<file path="src/rtl/fetch_pkg.sv">
// Shared types and default widths for the tick-paced instruction fetch controller.
package fetch_pkg;

  localparam int ADDR_W = 5;
  localparam int DATA_W = 9;

  typedef enum logic [2:0] {
    IDLE  = 3'd0,
    FETCH = 3'd1,
    LOAD  = 3'd2,
    RUN   = 3'd3,
    NEXT  = 3'd4,
    HALT  = 3'd5
  } state_t;

endpackage

</file>
<file path="src/rtl/edge_detect.sv">
// Rising-edge detector; the flop resets high so an input already high at reset release is not an edge.
module edge_detect (
  input  logic Clock,
  input  logic Reset,
  input  logic D,
  output logic Rise
);

  logic d_q;

  always_ff @(posedge Clock or posedge Reset) begin
    if (Reset) d_q <= 1'b1;
    else       d_q <= D;
  end

  assign Rise = D & ~d_q;

endmodule

</file>
<file path="src/rtl/instr_fetch_ctrl.sv">
// Tick-paced fetch controller: each accepted tick edge reads one ROM word, strobes Run
// to the processor and waits for Done before advancing the ROM address.
module instr_fetch_ctrl #(
  parameter int ADDR_W    = fetch_pkg::ADDR_W,
  parameter int DATA_W    = fetch_pkg::DATA_W,
  parameter int LAST_ADDR = 31,
  parameter bit WRAP      = 1'b1
) (
  input  logic              Clock,
  input  logic              Reset,
  input  logic              Tick,
  input  logic              Enable,
  input  logic              Done,
  input  logic [DATA_W-1:0] ROM_data,
  output logic [ADDR_W-1:0] ROM_addr,
  output logic [DATA_W-1:0] IR_out,
  output logic              Run,
  output logic              Busy,
  output logic              Overrun,
  output logic              Halted,
  output logic [2:0]        Dbg_state
);

  import fetch_pkg::*;

  localparam logic [ADDR_W-1:0] LAST = LAST_ADDR[ADDR_W-1:0];

  state_t state;
  logic   tick_edge;
  logic   first_run;
  logic   in_flight;

  edge_detect u_tick_edge (
    .Clock (Clock),
    .Reset (Reset),
    .D     (Tick),
    .Rise  (tick_edge)
  );

  assign in_flight = (state == FETCH) || (state == LOAD) ||
                     (state == RUN)   || (state == NEXT);
  assign Dbg_state = state;

  // Run/Done handshake: Run is held high for the whole RUN state; Done is only
  // accepted from the second RUN cycle on, so a Done left high from the previous
  // instruction cannot complete the new one before the processor has seen it.
  always_ff @(posedge Clock or posedge Reset) begin
    if (Reset) begin
      state     <= IDLE;
      ROM_addr  <= '0;
      IR_out    <= '0;
      Run       <= 1'b0;
      Busy      <= 1'b0;
      Overrun   <= 1'b0;
      Halted    <= 1'b0;
      first_run <= 1'b0;
    end else begin
      Overrun <= tick_edge & in_flight;
      case (state)
        IDLE: begin
          if (tick_edge && Enable) begin
            state <= FETCH;
            Busy  <= 1'b1;
          end
        end
        FETCH: state <= LOAD;
        LOAD: begin
          IR_out    <= ROM_data;
          state     <= RUN;
          Run       <= 1'b1;
          first_run <= 1'b1;
        end
        RUN: begin
          first_run <= 1'b0;
          if (!first_run && Done) begin
            state <= NEXT;
            Run   <= 1'b0;
          end
        end
        NEXT: begin
          Busy <= 1'b0;
          if (ROM_addr == LAST) begin
            if (WRAP) begin
              ROM_addr <= '0;
              state    <= IDLE;
            end else begin
              state  <= HALT;
              Halted <= 1'b1;
            end
          end else begin
            ROM_addr <= ROM_addr + ADDR_W'(1);
            state    <= IDLE;
          end
        end
        HALT: state <= HALT;
        default: begin
          state <= IDLE;
          Run   <= 1'b0;
          Busy  <= 1'b0;
        end
      endcase
    end
  end

endmodule

</file>
<file path="config.mk">
export PLATFORM = ihp-sg13g2
export DESIGN_NAME = instr_fetch_ctrl
export DESIGN_NICKNAME = d
export VERILOG_FILES = /design/src/rtl/fetch_pkg.sv /design/src/rtl/edge_detect.sv /design/src/rtl/instr_fetch_ctrl.sv
export SDC_FILE = /design/constraint.sdc
export NUM_CORES = 1
export LEC_CHECK = 0
export ABC_AREA = 1
export ABC_CLOCK_PERIOD_IN_PS = 930
export BUFFER_PORTS_ARGS = -buffer_cell sg13g2_buf_2
export CAP_MARGIN = 30
export CELL_PAD_IN_SITES_DETAIL_PLACEMENT = 1
export CELL_PAD_IN_SITES_GLOBAL_PLACEMENT = 1
export CORE_MARGIN = 20
export CORE_UTILIZATION = 30
export DETAILED_ROUTE_END_ITERATION = 16
export GPL_TIMING_DRIVEN = 0
export PLACE_DENSITY_LB_ADDON = 0.1
export SLEW_MARGIN = 20
export SYNTH_ARGS = -nofsm -noshare
export SYNTH_HDL_FRONTEND = slang
export SYNTH_SLANG_ARGS = --single-unit
</file>
<file path="constraint.sdc">
create_clock -name Clock -period 0.93 [get_ports Clock]
set_input_delay 0.0465 -clock Clock [delete_from_list [all_inputs] [get_ports Clock]]
set_output_delay 0.0465 -clock Clock [all_outputs]
set_load 0.02 [all_outputs]
</file>
==> impl_results.md, run 1 <==
- Status: finished clean
- Sequential share of the synthesized area: 0.620
- Hold Path Stages: 2
- Post-synthesis compound-gate area fraction: 0.0365
- Final nets: 154
- # diodes: 0
- Layout area overhead: 28.1%
- Path depth of the worst reg2reg path: 6
- WL/cell: 24.5 µm
- Area share of and/or/nand/nor cells after synthesis: 0.159
- TritonCTS clock tree: done
- Grt ovf: 0
- Setup crit start kind: flip-flop
- XOR/XNOR share of the synthesized area: 0.0334
- Initial Utilization: 0.319
- CP arrival: 950 ps
- Worst Setup Slack, final: 51.9 ps
- Endpoints failing hold: 0
- Final Skew: 3.60 ps
- Final period utilization: 0.944
- DPL Wire Length: 2670 µm
- Syn avg cell area: 19.5 µm²
- Drt total wl: 3430 µm
- Final setup viols: 0
- Critical path buffer and inverter count: 3
- First-pass GRT wire length: 5170 µm
- Antenna Nets Post-Route: 0
- FP Rows: 19
- Place WS: -138 ps
- Drt initial violations: 25
- P_leak: 0.201 µW
- Syn_nets: 103
- Number of synthesized register bits: 22
- DIE HEIGHT: 116 µm
- Final Max Slew Viols: 0
- Synth unique cells: 20
- Clk sinks: 22
- Die Width: 116 µm
- DR pass1 iterations: 2
- Most frequent cells in the layout: 33 x buf_2, 19 x dfrbpq_1, 16 x nand2_1
- Layout cell share with drive strength beyond 1: 0.350
- CORE AREA: 0.00545 mm²
- HP Class: in -> reg
- FMAX: 1.14 GHz
- Worst Tran Pin Value: 236 ps
- Largest family of logic cells by synthesized area: simple AND/OR/NAND/NOR gates
- Clock Tree Buf Depth: 2
- Syn. warnings: 1
- Final Power: 3790 µW
- H-tree depth: 2
- Most common cell after layout, fill and taps aside: buf_2
- Worst path slowest cell: dfrbpq_2
- Die area: 0.0135 mm²
- Vias per cell: 5.11
- Critical path class: reg -> reg
- Critical path peak fanout: 8
- Via Count: 716
- Post-Synthesis Cell Area: 0.00174 mm²
- Top-Level Pins: 35
- R2R Setup Slk: 50 ps
- Number of cells on the critical path: 6
- PD cells: 1700 mW/mm²
- Max stage delay on crit path: 220 ps
- CP delay by family, top: buffers and inverters
- Post-synthesis mux area share: 0.0950
- Overall Global Routing Usage: 0.0369
- Worst-skew pair later-pin latency: 190 ps
- CP endpoint kind: flip-flop
- Required @ worst endpoint: 1000 ps
- Fin crit period: 878 ps
- Critical-path cell list: inv_4 > nor2_2 > nand2_2 > buf_8 > buf_4 > mux2_1
- Clock Tree Root: buf_4
- Max-fanout violation count: 0
- Vias in the first global route: 780
- Max cap viols: 0
- Layout Cells excl Fill: 140
- Routability congestion estimate: 0.534
- Mapped Cells: 89
- CTS buffer count: 5
- Dpl cells: 127
- N_taps: 0
- Pin count of the biggest net entering global routing: 9
- Clk slew on worst S/H paths: 50 ps
- DRC: 0
- Initial antenna violation count: 0
- Number of buffers added on ports: 33
- Slew Limit Headroom: 0.906
- VDD IR-drop max: 5.94 mV
path summary, 6_finish.rpt:
kind / endpoint / startpoint
worst min-delay path: IR_out[8] / ROM_data[8]
max in group asynchronous: Overrun / Reset
min in group asynchronous: first_run / Reset
worst min register to register: Overrun / u_tick_edge.d_q
worst max-delay path: IR_out[1] / Dbg_state[1]
worst max register to register: IR_out[1] / Dbg_state[1]
per-layer routing:
layer | part of all wire | wire length [µm] | global-route usage | vias up
Metal2 | 0.52 | 1790 | 0.0918 | 314
Metal3 | 0.47 | 1620 | 0.0596 | 2
Metal5 | 0 | 0 | 0 | -
Metal4 | 0.0055 | 19 | 0 | 0
Metal1 | - | - | - | 400
logic make-up after synthesis:
kind of cell	Yosys count
AO/OA/AOI/OAI	7
XOR/XNOR	4
buffers and inverters	12
flip-flops	22
multiplexers	9
other	1
AND/OR/NAND/NOR	34
state kept, by name, summed over array words and instances, names as in the netlist:
signal           cells
ROM_addr             5
Dbg_state            3
Run                  1
Overrun              1
Busy                 1
first_run            1
u_tick_edge.d_q      1
IR_out               9
power by group:
| group | switching, µW | internal [µW] |
|---|---|---|
| clock network | 218 | 205 |
| registers | 193 | 1850 |
| logic | 669 | 656 |
per-stage QoR:
stage	utilization	hold WS (ps)	cell area [µm²]	setup TNS [ps]
final	0.409	42.6	2230	0
after global routing	0.409	27.3	2230	-2.14
after CTS	0.401	34.0	2190	0
after detailed placement	0.381	176	2070	-852
after global placement	0.374	174	2040	0
after floorplan	-	97.3	1740	0
synthesized netlist by cell type:
cell type	instances	area share
mux2_1	8	0.084
buf_1	1	0.0042
dfrbpq_1	22	0.62
nor3_1	2	0.010
xor2_1	2	0.017
tielo	1	0.0042
nand2_1	16	0.067
a21oi_1	4	0.021
nor2b_1	2	0.010
buf_8	1	0.014
nor2_1	5	0.021
nand3_1	4	0.021
xnor2_1	2	0.017
o21ai_1	3	0.016
inv_4	1	0.0063
nand2_2	1	0.0063
inv_1	9	0.028
nand2b_1	2	0.010
mux2_2	1	0.011
nor2_2	2	0.013
repair_timing:
item,in CTS,in global routing
setup buffers,0,5
hold buffers,1,0
setup endpoints to repair,8,7
endpoints found under the hold margin,1,0
pin swaps,0,2
gates resized for setup,5,1
cell type report:
class	count	area, µm²
fill	388	3220
sequential	22	1080
multi-input combinational	54	566
timing repair buffer	44	396
clock buffer	5	72.6
inverter	10	59.9
buffer	2	30.8
clock inverter	2	10.9
tie	1	7.26
Note: power is estimated with default switching activity, not from simulation.
==> run 2, diff against run 1 <==
--- a/config.mk
+++ b/config.mk
@@ -5,7 +5,6 @@
 export SDC_FILE = /design/constraint.sdc
 export NUM_CORES = 1
 export LEC_CHECK = 0
-export ABC_AREA = 1
 export ABC_CLOCK_PERIOD_IN_PS = 930
 export BUFFER_PORTS_ARGS = -buffer_cell sg13g2_buf_2
 export CAP_MARGIN = 30
@@ -15,7 +14,7 @@
 export CORE_UTILIZATION = 30
 export DETAILED_ROUTE_END_ITERATION = 16
 export GPL_TIMING_DRIVEN = 0
-export PLACE_DENSITY_LB_ADDON = 0.1
+export PLACE_DENSITY = 0.61
 export SLEW_MARGIN = 20
 export SYNTH_ARGS = -nofsm -noshare
 export SYNTH_HDL_FRONTEND = slang
==> run 2 against run 1 <==
  * Wire length is 3.4% higher
  * Final cell count down 7.9%
  * Critical endpoint is now IR_out[2]
  * Global-route usage increased by 0.20 points
  * Critical path type unchanged
  * Largest cell class unchanged
  * Count of clock-buffer cells in the layout unchanged
==> impl_results.md, run 2 <==
- Dpl cells: 111
- Number of synthesized register bits: 22
- TritonCTS clock tree: done
- Critical path peak fanout: 5
- Grt ovf: 0
- Syn. warnings: 1
- DIE HEIGHT: 114 µm
- Drt total wl: 3540 µm
- Clk sinks: 22
- Drt initial violations: 17
- CP arrival: 990 ps
- First-pass GRT wire length: 5210 µm
- Final nets: 143
- Max cap viols: 0
- Syn_nets: 86
- Final setup viols: 0
- Commonest cells post-synth: 22 x dfrbpq_1, 8 x mux2_1, 5 x xnor2_1
- Initial antenna violation count: 0
- PD cells: 1680 mW/mm²
- Synth unique cells: 23
- FP Rows: 18
- HP Class: in -> reg
- Critical path class: reg -> reg
- Final period utilization: 0.984
- Clk slew on worst S/H paths: 40 ps
- DR pass1 iterations: 4
- Status: finished clean
- Biggest register: IR_out
- Antenna Nets Post-Route: 0
- Vias in the first global route: 777
- P_leak: 0.179 µW
- Final Skew: 3.23 ps
- Die Width: 114 µm
- Final Power: 3760 µW
- VDD IR-drop max: 11.2 mV
- Slew Limit Headroom: 0.902
- Layout area overhead: 34.7%
- H-tree depth: 2
- Worst-skew pair later-pin latency: 190 ps
- Pin count of the biggest net entering global routing: 9
- FMAX: 1.09 GHz
- Layout Cells excl Fill: 129
- Post-synth top area share: 0.650
- Setup TNS: 0 ps
- Fin crit period: 915 ps
- Switching power: 993 µW
- CTS buffer count: 5
- Clock Tree Root: buf_4
- Sequential share of the synthesized area: 0.650
- Setup crit start kind: flip-flop
- CP endpoint kind: flip-flop
- Number of buffers added on ports: 33
- Ys flop type: dfrbpq_1
- Endpoints failing hold: 0
- Syn avg cell area: 23.0 µm²
- Final Max Slew Viols: 0
- Most common cell after layout, fill and taps aside: buf_2
- Vias per cell: 5.20
- Seq pwr share: 0.526
- DPL Wire Length: 2630 µm
- Top-Level Pins: 35
- Leading area contributor after synthesis: dfrbpq_1
- Layout cell share with drive strength beyond 1: 0.364
- Ranking of synthesized cells by area: dfrbpq_1 65%, mux2_1 8.8%, xnor2_1 4.4%
- # diodes: 0
- Combinational Power Share: 0.365
- Clock Tree Buf Depth: 2
- DRC: 0
- Via Count: 671
- Most frequent cells in the layout: 33 x buf_2, 21 x dfrbpq_1, 15 x buf_1
- Required @ worst endpoint: 1000 ps
- Clock group share of total power: 0.109
- Initial Utilization: 0.330
- Overall Global Routing Usage: 0.0389
- Routability congestion estimate: 0.502
- Unrepaired setup endpoints after global routing: true
- CORE AREA: 0.00503 mm²
- Max reg flops: 9
- N_taps: 0
- Die area: 0.0131 mm²
- Mapped Cells: 72
- Top-count cell post-synth: dfrbpq_1
- P_int: 2770 µW
- Max-fanout violation count: 0
- Sw Share: 0.264
- Post-Synthesis Cell Area: 0.00166 mm²
- WL/cell: 27.5 µm
- Worst Tran Pin Value: 247 ps
## run 2: changes by cell type in the layout (fill, tap and decap cells not counted), sizes merged, moves of 3 or more
| cell | previous run | this run |
|---|---|---|
| xnor2 | 2 | 5 |
| and2 | 0 | 3 |
| nor2 | 7 | 3 |
| inv | 12 | 5 |
| nand2 | 17 | 3 |
| buf | 50 | 56 |
## run 2: path summary, 6_finish.rpt
check,depth (start not counted),startpoint,slack [ps],end
hold reg to reg,2,u_tick_edge.d_q,270,Overrun
min in group asynchronous,3,Reset,170,ROM_addr[4]
hold / removal,2,ROM_data[0],50,IR_out[0]
setup reg to reg,6,Dbg_state[2],10,IR_out[2]
max in group asynchronous,4,Reset,440,IR_out[3]
setup / recovery,6,Dbg_state[2],10,IR_out[2]
## run 2: stage by stage
| step | utilization | area [µm²] | hold WS [ps] | setup slack (ps) |
|---|---|---|---|---|
| after floorplan | - | 1660 | 97.3 | 48.3 |
| after global placement | 0.389 | 1960 | 169 | 4.38 |
| after detailed placement | 0.398 | 2000 | 173 | -322 |
| after CTS | 0.430 | 2160 | 42.5 | 2.05 |
| after global routing | 0.444 | 2230 | 42.1 | -43.8 |
| final | 0.444 | 2230 | 47.9 | 14.7 |
## run 2: power by group through the flow
stage	clock [µW]	combinational, µW	sequential [µW]
global placement	0	1110	1990
floorplan	0	545	2160
detailed placement	0	1160	1990
global route	466	1490	2020
finish	410	1380	1980
CTS	426	1290	1980
## run 2: cell families (layout without fill, tap and decap cells)
logic type,after synthesis,count (layout),synth area share
muxes,9,9,0.0996
xor gates and xnor gates,5,5,0.0438
buffers and inverters,5,62,0.0284
DFF,22,22,0.650
and+or+nand+nor,20,20,0.113
AOI/OAI and AO/OA,10,10,0.0612
other,1,1,0.00438
## run 2: repair_timing
action / CTS / global route
gates resized for setup: 7 / 2
gates cloned: 0 / 0
pin swaps: 0 / 1
setup endpoints to repair: 12 / 10
setup buffers: 4 / 7
hold buffers: 1 / 0
endpoints found under the hold margin: 1 / 0
## run 2: layer usage
| layer | global-route usage | vias up | routed length (µm) |
|---|---|---|---|
| Metal1 | - | 373 | - |
| Metal2 | 0.0982 | 295 | 1870 |
| Metal3 | 0.0617 | 3 | 1660 |
| Metal4 | 0 | 0 | 12 |
| Metal5 | 0 | - | 0 |
## run 2: area by class of cell
class	instances	area [µm²]
Timing Repair Buffer	50	486
Buffer	2	30.8
Clock buffer	5	72.6
Clock inverter	2	10.9
Inverter	3	16.3
Tie cell	1	7.26
Multi-Input combinational cell	44	530
Fill cell	341	2800
Sequential cell	22	1080
## run 2: worst max-delay path, cell delays in order, from the launching register on
cell	delay (ps)
dfrbpq_2	200
buf_8	80
nand2b_2	110
nor2_2	80
buf_8	100
buf_1	70
mux2_1	160
==> run 3, diff against run 2 <==
--- a/config.mk
+++ b/config.mk
@@ -11,10 +11,12 @@
 export CELL_PAD_IN_SITES_DETAIL_PLACEMENT = 1
 export CELL_PAD_IN_SITES_GLOBAL_PLACEMENT = 1
 export CORE_MARGIN = 20
-export CORE_UTILIZATION = 30
+export CORE_UTILIZATION = 40
+export CTS_CLUSTER_SIZE = 5
 export DETAILED_ROUTE_END_ITERATION = 16
 export GPL_TIMING_DRIVEN = 0
-export PLACE_DENSITY = 0.61
+export PLACE_DENSITY = 0.78
+export SKIP_LAST_GASP = 1
 export SLEW_MARGIN = 20
 export SYNTH_ARGS = -nofsm -noshare
 export SYNTH_HDL_FRONTEND = slang
==> run 3 against run 2 <==
  * Critical endpoint is now IR_out[8]
  * First-iteration DRC count shrank 29%
  * Flip-flop and latch count stayed put
  * Fmax grew 8.7%
==> impl_results.md, run 3 (synthesis gave the netlist of run 2 again) <==
- DIE HEIGHT: 104 µm
- Metal3 global-route usage: 0.0690
- Clk sinks: 22
- Layout cell share with drive strength beyond 1: 0.403
- DRC: 0
- Clk slew on worst S/H paths: 70 ps
- Die area: 0.0109 mm²
- Setup crit start kind: flip-flop
- Fill cells: 252
- Worst-skew pair later-pin latency: 200 ps
- Antenna Nets Post-Route: 0
- Clock Tree Buf Depth: 2
- CP endpoint kind: flip-flop
- # diodes: 0
- Post-route cell area: 0.00218 mm²
- Required @ worst endpoint: 1020 ps
- Number of cells on the critical path: 5
- Vias per cell: 5.48
- TritonCTS clock tree: done
- Path depth of the worst reg2reg path: 5
- CP delay by family, top: flip-flops
- Unrepaired setup endpoints after global routing: false
- R2R Setup Slk: 90 ps
- H-tree depth: 2
- Critical path class: reg -> reg
- Max reg flops: 9
- Max stage delay on crit path: 250 ps
- Worst Tran Pin Value: 238 ps
- Final Max Slew Viols: 0
- Drt initial violations: 12
- Overall Global Routing Usage: 0.0442
- Reg-to-reg startpoint: Dbg_state[1]
- First-pass GRT wire length: 5050 µm
- Vias in the first global route: 740
- Routability congestion estimate: 0.512
- Critical-path cell list: nand2b_2 > nor2_2 > buf_8 > buf_16 > mux2_1
- Grt ovf: 0
- Final Skew: 6.32 ps
- Initial Utilization: 0.430
- FMAX: 1.19 GHz
- Layout area overhead: 31.5%
- Setup crit end: IR_out[8]
- DPL Wire Length: 2520 µm
- VDD IR-drop max: 8.98 mV
- CP arrival: 930 ps
- Die Width: 104 µm
- Setup TNS: 0 ps
- Initial antenna violation count: 0
- Biggest register: IR_out
- Slew Limit Headroom: 0.905
- Pin count of the biggest net entering global routing: 9
- Final nets: 138
- End of the worst register-to-register path: IR_out[8]
- Final period utilization: 0.905
- Via Count: 679
- P_leak: 0.107 µW
- Fin crit period: 842 ps
- Status: finished clean
- Most common cell after layout, fill and taps aside: buf_2
- Critical Path Start: Dbg_state[1]
- GR Util Metal4: 0
- DR pass1 iterations: 4
- Max-fanout violation count: 0
- Metal2 GRT Util: 0.114
- WL/cell: 26.7 µm
- Top-Level Pins: 35
- Min-Delay Startpoint: ROM_data[2]
- CORE AREA: 0.00386 mm²
- Hold Path Stages: 2
- Most frequent cells in the layout: 39 x buf_2, 20 x dfrbpq_1, 8 x mux2_1, 8 x buf_1
- CTS buffer count: 5
- Final setup viols: 0
- Number of buffers added on ports: 33
- Clock Tree Root: buf_2
- PD cells: 1680 mW/mm²
- Critical path buffer and inverter count: 2
- Max cap viols: 0
- Worst path slowest cell: dfrbpq_2
- Placed Instance Area: 0.00200 mm²
- HP Class: in -> reg
- GRT busiest layer: Metal2
- Drt total wl: 3310 µm
- Critical path peak fanout: 8
- FP Rows: 16
- Endpoints failing hold: 0
- N_taps: 0
run 3: repair_timing:
action | in CTS | in global routing
hold buffers | 1 | 0
setup buffers | 5 | 1
gates resized for setup | 8 | 3
hold endpoints to repair | 1 | 0
setup endpoints to repair | 11 | 12
pin swaps | 1 | 1
run 3: worst min-delay path by stage:
| stage | end | slack (ps) |
|---|---|---|
| after global routing | IR_out[2] | 20 |
| after detailed placement | u_tick_edge.d_q | 170 |
| after CTS | IR_out[2] | 40 |
| after floorplan | u_tick_edge.d_q | 100 |
| final | IR_out[2] | 40 |
| after global placement | u_tick_edge.d_q | 170 |
run 3: metal layers:
metal   vias up  wire (µm)
Metal1      360          -
Metal2      311       1770
Metal3        8       1480
Metal4        0         57
Metal5        -          0
run 3: report_power, final:
group,switching [µW],total (µW),internal (µW)
sequential,171,1970,1800
clock,208,323,114
combinational,599,1370,767
total,978,3660,2680
run 3: area by class of cell:
class | count | area, µm² | area share
sequential | 22 | 1080 | 0.496
multi-input combinational | 44 | 530 | 0.243
timing repair buffer | 45 | 459 | 0.210
clock buffer | 5 | 45.4 | 0.0208
buffer | 2 | 30.8 | 0.0141
inverter | 3 | 16.3 | 0.00749
clock inverter | 2 | 10.9 | 0.00499
tie | 1 | 7.26 | 0.00333
run 3: per-stage QoR:
stage / utilization / worst slack [ps] / power (µW) / cells / hold slack [ps]
3_3_place_gp: 0.507 / 22.1 / 3080 / 105 / 169
5_1_grt: 0.565 / 30.1 / 3830 / 124 / 16.8
4_1_cts: 0.567 / 13.0 / 3680 / 124 / 39.3
3_5_place_dp: 0.518 / -312 / 3150 / 111 / 172
6_report: 0.565 / 88.0 / 3660 / 124 / 38.8
2_1_floorplan: - / 48.3 / 2700 / 72 / 97.3
